--- src/rtl/control_unit_pkg.sv ---
// Shared constants for the control unit: opcode and funct encodings,
// ALU_Control codes, and the packed bundle of datapath controls.
package control_unit_pkg;

    // Opcodes recognised by the decoder
    localparam logic [5:0] OP_RTYPE = 6'b000001;
    localparam logic [5:0] OP_LW    = 6'b000100;
    localparam logic [5:0] OP_SW    = 6'b000010;

    // R-type function fields
    localparam logic [5:0] FN_ADD = 6'b100000;
    localparam logic [5:0] FN_SUB = 6'b100010;
    localparam logic [5:0] FN_AND = 6'b100100;
    localparam logic [5:0] FN_OR  = 6'b100101;
    localparam logic [5:0] FN_XOR = 6'b100110;
    localparam logic [5:0] FN_NOR = 6'b100111;
    localparam logic [5:0] FN_SLT = 6'b101010;

    // ALU_Control encodings; ALU_NONE doubles as "no operation"
    localparam logic [3:0] ALU_NONE = 4'b0000;
    localparam logic [3:0] ALU_AND  = 4'b0001;
    localparam logic [3:0] ALU_OR   = 4'b0010;
    localparam logic [3:0] ALU_XOR  = 4'b0011;
    localparam logic [3:0] ALU_NOR  = 4'b0100;
    localparam logic [3:0] ALU_ADD  = 4'b0101;
    localparam logic [3:0] ALU_SUB  = 4'b0110;
    localparam logic [3:0] ALU_SLT  = 4'b0111;

    // One decoded instruction's worth of datapath controls
    typedef struct packed {
        logic       reg_dst;
        logic       mem_read;
        logic       mem_write;
        logic       mem_to_reg;
        logic       alu_src;
        logic       reg_write;
        logic [3:0] alu_control;
    } ctrl_t;

endpackage

--- src/rtl/control_unit_alu_dec.sv ---
// R-type funct to ALU_Control mapping. Purely combinational; known flags
// whether funct is one of the supported operations.
module control_unit_alu_dec
    import control_unit_pkg::*;
(
    input  logic [5:0] funct,
    output logic [3:0] alu_code,
    output logic       known
);

    // Table lookup; anything unlisted maps to ALU_NONE and is flagged unknown
    always_comb begin
        alu_code = ALU_NONE;
        known    = 1'b1;
        case (funct)
            FN_ADD:  alu_code = ALU_ADD;
            FN_SUB:  alu_code = ALU_SUB;
            FN_AND:  alu_code = ALU_AND;
            FN_OR:   alu_code = ALU_OR;
            FN_XOR:  alu_code = ALU_XOR;
            FN_NOR:  alu_code = ALU_NOR;
            FN_SLT:  alu_code = ALU_SLT;
            default: begin
                alu_code = ALU_NONE;
                known    = 1'b0;
            end
        endcase
    end

endmodule

--- src/rtl/control_unit.sv ---
// Single-cycle-latency instruction control decoder.
// Handshake: in_valid qualifies opcode/funct in the cycle it is high; there
// is no backpressure. out_valid is in_valid delayed by one clock and marks
// the cycle in which the registered controls belong to that instruction.
// Optional feature: define CONTROL_UNIT_ILLEGAL_EN to add the registered
// "illegal" output (unknown opcode or unknown R-type funct).
module control_unit
    import control_unit_pkg::*;
(
    input  logic       clk,
    input  logic       rst_n,
    input  logic       in_valid,
    input  logic [5:0] opcode,
    input  logic [5:0] funct,
    output logic       out_valid,
    output logic       RegDst,
    output logic       MemRead,
    output logic       MemWrite,
    output logic       MemToReg,
    output logic       ALUSrc,
    output logic       RegWrite,
    output logic [3:0] ALU_Control
`ifdef CONTROL_UNIT_ILLEGAL_EN
    ,
    output logic       illegal
`endif
);

    logic       is_rtype;
    logic [5:0] funct_gated;
    logic [3:0] alu_code;
    logic       funct_known;
    ctrl_t      dec;
    logic       dec_illegal;

    assign is_rtype = (opcode == OP_RTYPE);

    // funct is forced to zero for non-R-type opcodes so an undriven funct
    // field can never reach the outputs through the ALU decoder.
    assign funct_gated = is_rtype ? funct : 6'b000000;

    control_unit_alu_dec u_alu_dec (
        .funct    (funct_gated),
        .alu_code (alu_code),
        .known    (funct_known)
    );

    // Combinational decode of the current opcode into datapath controls
    always_comb begin
        dec         = '0;
        dec_illegal = 1'b0;
        if (in_valid) begin
            case (opcode)
                OP_RTYPE: begin
                    dec.reg_dst     = 1'b1;
                    dec.reg_write   = funct_known;
                    dec.alu_control = alu_code;
                    dec_illegal     = ~funct_known;
                end
                OP_LW: begin
                    dec.alu_src     = 1'b1;
                    dec.mem_read    = 1'b1;
                    dec.mem_to_reg  = 1'b1;
                    dec.reg_write   = 1'b1;
                    dec.alu_control = ALU_ADD;
                end
                OP_SW: begin
                    dec.alu_src     = 1'b1;
                    dec.mem_write   = 1'b1;
                    dec.alu_control = ALU_ADD;
                end
                default: begin
                    dec_illegal = 1'b1;
                end
            endcase
        end
    end

    // Output registers: clear on reset, otherwise capture the decode
    always_ff @(posedge clk) begin
        if (!rst_n) begin
            out_valid   <= 1'b0;
            RegDst      <= 1'b0;
            MemRead     <= 1'b0;
            MemWrite    <= 1'b0;
            MemToReg    <= 1'b0;
            ALUSrc      <= 1'b0;
            RegWrite    <= 1'b0;
            ALU_Control <= ALU_NONE;
        end else begin
            out_valid   <= in_valid;
            RegDst      <= dec.reg_dst;
            MemRead     <= dec.mem_read;
            MemWrite    <= dec.mem_write;
            MemToReg    <= dec.mem_to_reg;
            ALUSrc      <= dec.alu_src;
            RegWrite    <= dec.reg_write;
            ALU_Control <= dec.alu_control;
        end
    end

`ifdef CONTROL_UNIT_ILLEGAL_EN
    // Registered illegal-instruction flag, cleared by reset
    always_ff @(posedge clk) begin
        if (!rst_n) begin
            illegal <= 1'b0;
        end else begin
            illegal <= dec_illegal;
        end
    end
`else
    logic unused_illegal;
    assign unused_illegal = dec_illegal;
`endif

endmodule

--- config.mk ---
export PLATFORM = asap7
export DESIGN_NAME = control_unit
export DESIGN_NICKNAME = d
export VERILOG_FILES = /design/src/rtl/control_unit_pkg.sv /design/src/rtl/control_unit_alu_dec.sv /design/src/rtl/control_unit.sv
export SDC_FILE = /design/constraint.sdc
export NUM_CORES = 1
export LEC_CHECK = 0
export ABC_AREA = 1
export BUFFER_PORTS_ARGS = -buffer_cell BUFx4_ASAP7_75t_R
export CAP_MARGIN = 40
export CORE_UTILIZATION = 53
export CORNER = WC
export DETAILED_ROUTE_END_ITERATION = 10
export PLACE_DENSITY = 0.84
export SLEW_MARGIN = 30
export SYNTH_ARGS = -nofsm -noshare
export SYNTH_HDL_FRONTEND = slang
export SYNTH_SLANG_ARGS = --single-unit
--- constraint.sdc ---
# times in ps, capacitances in fF
create_clock -name clk -period 640 [get_ports clk]
set_input_delay 64 -clock clk [delete_from_list [all_inputs] [get_ports clk]]
set_output_delay 64 -clock clk [all_outputs]
set_load 2 [all_outputs]
# --- After elaboration in Yosys (flattened, before gate mapping) ---
# Cells that the tools add are included.
word_totals:
  reg_bits: 10
  latch_bits: 0
  ramBits: 0
  rom_bits: 0
  inputBits: 15
  output_inout_bits: 11
  memories: 0
op_classes:
  add_sub_neg: 0
  mul: 0
  n_div: 0
  n_lt_le_gt_ge: 0
  n_eq_ne: 10
  n_shift: 0
  mux: 9
  bitwise: 0
  reduce_logical: 3
ops:
  columns: ["operator", "n"]
  rows:
  - ["6-bit == test (second input constant)", 7]
  - ["3-bit one-hot mux with 7 select lines", 1]
  - ["4-bit one-hot mux with 2 select lines", 1]
  - ["7-bit OR reduction", 1]
  - ["6-bit by 1-bit == test with 1-bit output (second input constant)", 1]
  - ["6-bit by 2-bit == test with 1-bit output (second input constant)", 1]
  - ["6-bit by 3-bit == test with 1-bit output (second input constant)", 1]
  - ["6-bit 2-to-1 mux", 1]
  - ["1-bit 2-to-1 mux", 5]
  - ["1-bit one-hot mux with 2 select lines", 1]
  - ["2-bit AND reduction", 1]
  - ["2-bit OR reduction", 1]

# --- Longest topological paths before layout ---
# Gate-level depths: netlist of the first run.
logic_depth:
  word_depth: 6
  ltp_mapped: 8
  ltp_nobuf: 8

# --- By module ---
# A second synthesis of the first run with hierarchy kept.
unflattened:
  cells_unflattened: 82
  area_unflattened_um2: 10.060
modules_own_cells:
  columns: ["module", "n_inst", "cells_per_inst", "area_each_um2", "seq_area_each_um2"]
  rows:
  - ["control_unit", 1, 56, 7.086, 2.916]
  - ["control_unit_alu_dec", 1, 26, 2.974, 0.000]

# --- Worst setup path before layout of the first run ---
# No wires, ideal clock.
synth_path:
  path_type: "input to register"
  start: "in opcode[4]"
  end: "reg ALU_Control[0]"
  setup_time_ps: 30.0
  arrival_time_ps: 244.8
  slack_ps: 365.3
  stages: 5
  cell_sequence: "NOR2x2 > AND4x2 > NOR2x2 > AO21x2 > AOI21x1"
synth_via:
  elab_chain_cells: 5
synth_lines:
  columns: ["element", "line", "source"]
  rows:
  - ["start, declared", "control_unit.sv:13", "input logic [5:0] opcode,"]
  - ["6-bit by 1-bit == test with 1-bit output", null, null]
  - ["6-bit 2-to-1 mux", "control_unit.sv:40", "assign funct_gated = is_rtype ? funct : 6'b000000;"]
  - ["6-bit == test", "control_unit_alu_dec.sv:15", "case (funct)"]
  - ["3-bit one-hot mux with 7 select lines", "control_unit_alu_dec.sv:15", null]
  - ["4-bit one-hot mux with 2 select lines *", "control_unit.sv:53", "case (opcode)"]
  - ["end signal, assigned", "control_unit.sv:98", "ALU_Control <= dec.alu_control;"]
  - ["end, declared", "control_unit.sv:22", "output logic [3:0] ALU_Control"]
# Every way passes the cells marked *; elsewhere a longest branch is shown, timed or not.
# A chain may end at the register's enable or synchronous reset.

# --- Worst setup path in the final report of the first run ---
layout_path:
  start: "in opcode[4]"
  end: "reg ALU_Control[2]"
# Same word-level chain as after synthesis.

==> metrics.cfg, run 1 <==
[setup_path]
cp.required_ps = 674
arrival_ps = 297
endpoint = ALU_Control[2]$_SDFF_PN0_
startpoint_type = primary input
cp-startpoint = opcode[4]
path_max_fanout = 4
path_common_cell = NOR2x2
critPathMaxStageDelay_ps = 66
cp_slowest_cell = AND4x2
crit_chain = BUFx4 -> NOR2x2 -> AND4x2 -> NOR2x2 -> AO21x2 -> AOI21x1
path_class = primary input to flip-flop
endpoint_kind = flip-flop
path_depth = 6
crit_family = simple AND/OR/NAND/NOR gates
critical_path_buf_inv_count = 1

[sta]
report.final.slew_viol_count = 0
max_slew_margin_pct = 81.0
setup_viol = 0
setup_tns_ps = 0
fin_crit_sh_pct = 41.2
layout_min_cycle_time_ps = 264
max_slew.worst_pin.slew_ps = 60.9
hold_violations = 0
max_freq_ghz = 3.79
rsz0062_at_grt = no

[routing]
drc = 0
firstDrtPassIters = 2
drtAntennaViolNets = 0
wirelength_um = 119
vias_per_cell = 4.50
drt_iter0_drc = 6
wl_per_cell_um = 0.881
vias = 607

[clock_tree]
cts-root-buf = BUFx2
hold_buffers = 0
cts_buffers = 3
clk_path_buf_depth = 2
cts_tree = built
post-cts-setup-buffer-count = 0
clock_sinks = 9
cts.reportedPaths.clkPinSlew_ps = 25
cts.repair.resized = 0
h-tree-depth = 1

[finish]
fin_area_um2 = 12.6
num_antenna_cells = 0
final_cells = 135
syn2layout_area_growth_pct = 38.1
fin_util_pct = 75.7
nets = 121
drive_above_1_share_pct = 43.8

[global_route]
grt_overflow = 0
grt_use_m4_pct = 3.55
grt_max_degree = 6
grt.total_usage_pct = 4.93
grt_pass1_wl_um = 225
grt.busiest_layer = M3
m3_usage_pct = 10.6
grt_pass1_vias = 647
gr-usage-m2_pct = 6.19

[synth]
syn_inst = 79
syn-mean-instance-area_um2 = 0.115
synthSimpleGateAreaFrac_pct = 44.5
ys_types = 21
yosysMostFrequentCell = INVx1
synth_comb_area_leader = simple AND/OR/NAND/NOR gates
netlist_area_um2 = 9.11
yosys-top-cells-count = 19 x INVx1, 11 x NOR2x1, 9 x DFFHQNx1, 7 x NOR2x2, 5 x AOI21x1
synth_area_leaders = DFFHQNx1 29%, NOR2x2 11%, NOR2x1 11%
synth.ff_latch_count = 9
synth_top_area_share_pct = 28.8
async_reset_ff_share_pct = 0
synth_top_area_cell = DFFHQNx1
synthAdderAreaFrac_pct = 0
yosys_warnings = 1
synth-xor-area-share_pct = 0
yosysSeqAreaShare_pct = 28.8
synth-compound-area-share_pct = 13.4
synthFlopType = DFFHQNx1
syn_nets = 94

[die]
die_w_um = 6.15
start_util_pct = 54.8
fp.dieH_um = 6.15
core_area_um2 = 16.6
dieArea_um2 = 37.8
ios = 26
rows = 15

[pwr]
p_leak_nw = 163
ir_drop_v = 0.000787
powerDensity_nw_per_um2 = 2200

[placement]
place_area_um2 = 12.3
io_buffers = 24
place_congestion = 0.493
hpwlAfterDp_um = 121
placed_cells = 131

[run]
drv_cap = 0

[worst_hold_path]
min_path_type = primary input to flip-flop

[status]
run_status = complete, no violations

cells in the final DEF (no fill, tap or decap), drive strengths merged:
cell type	n
AND2	3
AND4	2
AO21	2
AOI21	5
BUF	28
DFFHQN	9
INV	22
NAND2	5
NAND3	4
NOR2	18
NOR3	2
OA21	1
OAI21	3
TIELO	1
cells by family after synthesis:
kind of cell | Yosys count
AO/OA/AOI/OAI | 11
AND/OR/NAND/NOR | 34
buffers and inverters | 24
flip-flops | 9
other | 1
per-stage QoR:
stage | setup slack [ps] | hold WS, ps | total power, W
finish | 376 | 54.3 | 0.0000277
global route | 369 | 52.5 | 0.0000285
CTS | 377 | 53.7 | 0.0000279
detailed placement | 312 | 117 | 0.0000193
global placement | 314 | 117 | 0.0000192
floorplan | 365 | 78.2 | 0.0000166
final cells by class:
cell class	instances	area [um^2]
well taps	30	0.875
clock buffers	4	0.292
repair buffers	24	2.45
fillers	92	4.04
flip-flops and latches	9	2.62
multi-input cells	45	5.28
inverters	22	1.02
tie cells	1	0.0437
report_power, final:
group          internal (W)  leakage, nW  switching (W)
logic            0.00000253          136     0.00000289
registers         0.0000132         22.9   0.0000000255
clock network    0.00000490         3.77     0.00000402
total             0.0000206          163     0.00000694
registers in the layout, summed over array words and instances, names as in the netlist:
signal	count
RegDst	1
RegWrite	1
ALU_Control	3
out_valid	1
MemWrite	1
ALUSrc	1
MemToReg	1
routing by layer:
metal | vias to the layer above | wire (um)
M7 | - | 0
M6 | 0 | 0
M5 | 0 | 8
M4 | 11 | 19
M3 | 29 | 59
M2 | 285 | 31
M1 | 282 | -
worst min-delay path by stage:
stage	slack [ps]	from	end	cells past startpoint
6_report	54	in_valid	out_valid$_SDFF_PN0_	2
5_1_grt	52	in_valid	out_valid$_SDFF_PN0_	2
4_1_cts	54	in_valid	out_valid$_SDFF_PN0_	2
3_5_place_dp	117	in_valid	out_valid$_SDFF_PN0_	2
3_3_place_gp	117	in_valid	out_valid$_SDFF_PN0_	2
2_1_floorplan	78	in_valid	out_valid$_SDFF_PN0_	1
Note: power is estimated with default switching activity, not from simulation.
==> inputs of run 2 (changes only) <==
Settings changed: CORE_UTILIZATION 53 to 44, PLACE_DENSITY 0.84 to 0.75.
Clock period 640 ps to 220 ps, I/O delays scaled along.
==> metrics.cfg, run 2 (synthesis gave the netlist of run 1 again) <==
[status]
run_status = complete, no violations

[routing]
drc = 0
dr_wl_m3_um = 65
vias_per_cell = 4.34
firstDrtPassIters = 2
drt_iter0_drc = 7
vias = 638
top_layer_used = M5
m2Wirelength_um = 34
drtAntennaViolNets = 0
wirelength_um = 128
wl_per_cell_um = 0.871
wl_m4_um = 18

[sta]
max_slew_margin_pct = 81.9
max_slew.worst_pin.slew_ps = 58.0
fin_crit_sh_pct = 97.1
rsz0062_at_grt = yes
max_freq_ghz = 4.68
layout_min_cycle_time_ps = 214
hold_violations = 0
whs_ps = 12.2
setup_viol = 0
report.final.slew_viol_count = 0
setup_tns_ps = 0

[die]
ios = 26
start_util_pct = 47.1
die_w_um = 6.55
rows = 16
dieArea_um2 = 42.9
fp.dieH_um = 6.55
core_area_um2 = 19.4

[clock_tree]
cts_buffers = 3
cts.reportedPaths.clkPinSlew_ps = 25
clock_sinks = 9
hold_buffers = 0
cts-root-buf = BUFx2
cts_tree = built
clk_path_buf_depth = 2
h-tree-depth = 1

[finish]
top_register = ALU_Control
syn2layout_area_growth_pct = 50.1
final_cell_mix = 19 x INVx1, 19 x BUFx4, 13 x BUFx2
num_antenna_cells = 0
nets = 131
fin_area_um2 = 13.7
final_cells = 147
largest_reg_flops = 3
drive_above_1_share_pct = 50.4

[setup_path]
path_depth = 2
startpoint_type = flip-flop
crit_chain = INVx1 -> BUFx4
critPathMaxStageDelay_ps = 75
path_max_fanout = 2
path_class = flip-flop to primary output
arrival_ps = 192
cp.required_ps = 198
critical_path_buf_inv_count = 2
crit_family = flip-flops
cp_slowest_cell = DFFHQNx1
endpoint_kind = primary output

[pwr]
p_sw_share_pct = 25.7
power_frac_comb_pct = 22.0
powerDensity_nw_per_um2 = 6070
ir_drop_v = 0.00249
power_switching_w = 0.0000213
p_leak_nw = 180
clockPowerShare_pct = 31.7
p_int_w = 0.0000616
power_frac_seq_pct = 46.4

[placement]
placed_cells = 143
place_area_um2 = 13.1
io_buffers = 24
place_congestion = 0.470
hpwlAfterDp_um = 129

[run]
drv_cap = 0

[global_route]
grt.total_usage_pct = 4.33
grt_pass1_vias = 670
grt_max_degree = 6
grt_overflow = 0
grt_pass1_wl_um = 232

[worst_hold_path]
hold_path_depth = 2
min_path_type = primary input to flip-flop

## run 2: area by class of cell
class	instances	area [um^2]
fill	117	5.69
multi-input combinational	45	5.47
timing repair buffer	34	3.27
sequential	9	2.62
inverter	22	1.05
tap	32	0.933
clock buffer	4	0.292
tie	1	0.0437
## run 2: final timing paths
check	slack (ps)	start	endpoint
worst max-delay path	6	MemToReg$_SDFF_PN0_	MemRead
worst min-delay path	12	in_valid	out_valid$_SDFF_PN0_
## run 2: metrics by stage
stage | setup WS (ps) | util (%) | total power [W]
final | 6.40 | 70.6 | 0.0000831
after CTS | 1.31 | 69.1 | 0.0000828
after detailed placement | -64.0 | 67.6 | 0.0000576
after floorplan | -12.7 | - | 0.0000482
after global routing | -0.00590 | 70.6 | 0.0000858
after global placement | -60.9 | 67.6 | 0.0000574
## run 2: what timing repair did
| action | 4_1_cts | 5_1_grt |
|---|---|---|
| setup endpoints to repair | 0 | 3 |
| gates resized for setup | 0 | 9 |
| endpoints found under the hold margin | 0 | 0 |
| setup buffers | 0 | 0 |
## run 2: power by group through the flow
stage	Sequential, W	Clock [W]	Combinational [W]
after floorplan	0.0000398	0	0.00000836
after global placement	0.0000398	0	0.0000176
after detailed placement	0.0000398	0	0.0000178
after CTS	0.0000385	0.0000265	0.0000178
after global routing	0.0000385	0.0000282	0.0000190
final	0.0000385	0.0000263	0.0000182
## run 2: routing by layer
metal  vias to the layer above  GRT usage (%)
M4                          14           2.70
M3                          31           9.43
M1                         301              -
M7                           -              0
M2                         292           5.44
M6                           0              0
M5                           0           3.69
==> inputs of run 3 (changes only) <==
Settings changed: SETUP_SLACK_MARGIN set to 10.0.
==> metrics.cfg, run 3 (synthesis gave the netlist of run 1 again) <==
[die]
dieArea_um2 = 42.9
fp.dieH_um = 6.55
core_area_um2 = 19.4
die_w_um = 6.55
ios = 26
rows = 16
start_util_pct = 47.1

[global_route]
grt_pass1_vias = 677
grt_pass1_wl_um = 234
grt_max_degree = 6
grt.total_usage_pct = 4.36
grt_overflow = 0

[status]
run_status = complete, no violations

[worst_hold_path]
hold_path_depth = 2
min_path_type = primary input to flip-flop

[finish]
largest_reg_flops = 3
final_cells = 148
fillers = 116
final_common_cell = INVx1
syn2layout_area_growth_pct = 54.1
drive_above_1_share_pct = 51.7
final_cell_mix = 18 x INVx1, 14 x BUFx2, 12 x BUFx4f
top_register = ALU_Control
num_antenna_cells = 0
nets = 132

[sta]
max_freq_ghz = 4.77
max_slew_margin_pct = 81.9
setup_ws_ps = 10.4
rsz0062_at_grt = yes
report.final.slew_viol_count = 0
max_slew.worst_pin.slew_ps = 58.0
layout_min_cycle_time_ps = 210
setup_viol = 0
hold_violations = 0
fin_crit_sh_pct = 95.3

[setup_path]
endpoint_kind = primary output
arrival_ps = 188
crit_chain = INVx2 -> BUFx4f
critPathMaxStageDelay_ps = 81
cp_slowest_cell = DFFHQNx1
cp.required_ps = 198
path_class = flip-flop to primary output
path_max_fanout = 2
startpoint_type = flip-flop

[pwr]
powerDensity_nw_per_um2 = 5970
ir_drop_v = 0.00241
p_sw_share_pct = 25.5
p_leak_nw = 191
power_frac_comb_pct = 22.7
p_int_w = 0.0000622
power_switching_w = 0.0000214
power_frac_seq_pct = 46.0
clockPowerShare_pct = 31.3

[clock_tree]
cts.reportedPaths.clkPinSlew_ps = 25
cts_tree = built
cts_buffers = 3
clk_path_buf_depth = 2
cts-root-buf = BUFx2
h-tree-depth = 1
clock_sinks = 9

[routing]
drc = 0
vias_per_cell = 4.34
vias = 643
firstDrtPassIters = 2
drtAntennaViolNets = 0
wirelength_um = 134
drt_iter0_drc = 7
wl_per_cell_um = 0.905

[placement]
hpwlAfterDp_um = 129
io_buffers = 24
place_congestion = 0.470
dp_worst_setup_slack_ps = -64.0
placed_cells = 143

[run]
drv_cap = 0

==> run 3: power groups by stage <==
stage                       logic, W  registers (W)  clock network [W]
after floorplan           0.00000836      0.0000398                  0
after global placement     0.0000176      0.0000398                  0
after detailed placement   0.0000178      0.0000398                  0
after CTS                  0.0000184      0.0000385          0.0000265
after global routing       0.0000199      0.0000385          0.0000282
final                      0.0000190      0.0000385          0.0000263
==> run 3: cell type report <==
class | instances | area [um^2] | area share, %
Clock buffer | 4 | 0.292 | 2.08
Inverter | 22 | 1.06 | 7.58
Multi-Input combinational cell | 45 | 5.47 | 38.9
Sequential cell | 9 | 2.62 | 18.7
Tap cell | 32 | 0.933 | 6.65
Tie cell | 1 | 0.0437 | 0.312
Timing Repair Buffer | 35 | 3.62 | 25.8
==> run 3: repair_timing <==
item                                    in CTS  in global routing
pin swaps                                   11                  9
hold buffers                                 0                  0
endpoints found under the setup margin       6                 14
gates resized for setup                      9                 16
setup buffers                                0                  1
==> run 3: path summary, 6_finish.rpt <==
kind / startpoint / to / slack (ps)
worst min-delay path: in_valid / out_valid$_SDFF_PN0_ / 12
worst max-delay path: MemToReg$_SDFF_PN0_ / MemToReg / 10
==> run 3: worst max-delay path, delay by kind of cell, from the launching register on <==
| kind | cells | cell delay (ps) |
|---|---|---|
| buffers and inverters | 2 | 50 |
| flip-flops | 1 | 81 |
==> run 3: metrics by stage <==
stage | util, % | setup TNS, ps | hold WS [ps] | total power [W] | cell area (um^2)
after floorplan | - | -50.1 | 36.2 | 0.0000482 | 9.11
after global placement | 67.6 | -302 | 75.3 | 0.0000574 | 13.1
after detailed placement | 67.6 | -310 | 75.8 | 0.0000576 | 13.1
after CTS | 70.6 | 0 | 11.8 | 0.0000834 | 13.7
after global routing | 72.5 | 0 | 9.61 | 0.0000866 | 14.0
final | 72.5 | 0 | 12.3 | 0.0000838 | 14.0
==> run 3: per-layer routing <==
metal	vias up	routed length (um)	GRT usage [%]
M1	303	-	-
M6	0	0	0
M3	29	72	9.50
M7	-	0	0
M2	297	42	5.70
M5	0	9	3.48
M4	14	10	2.70
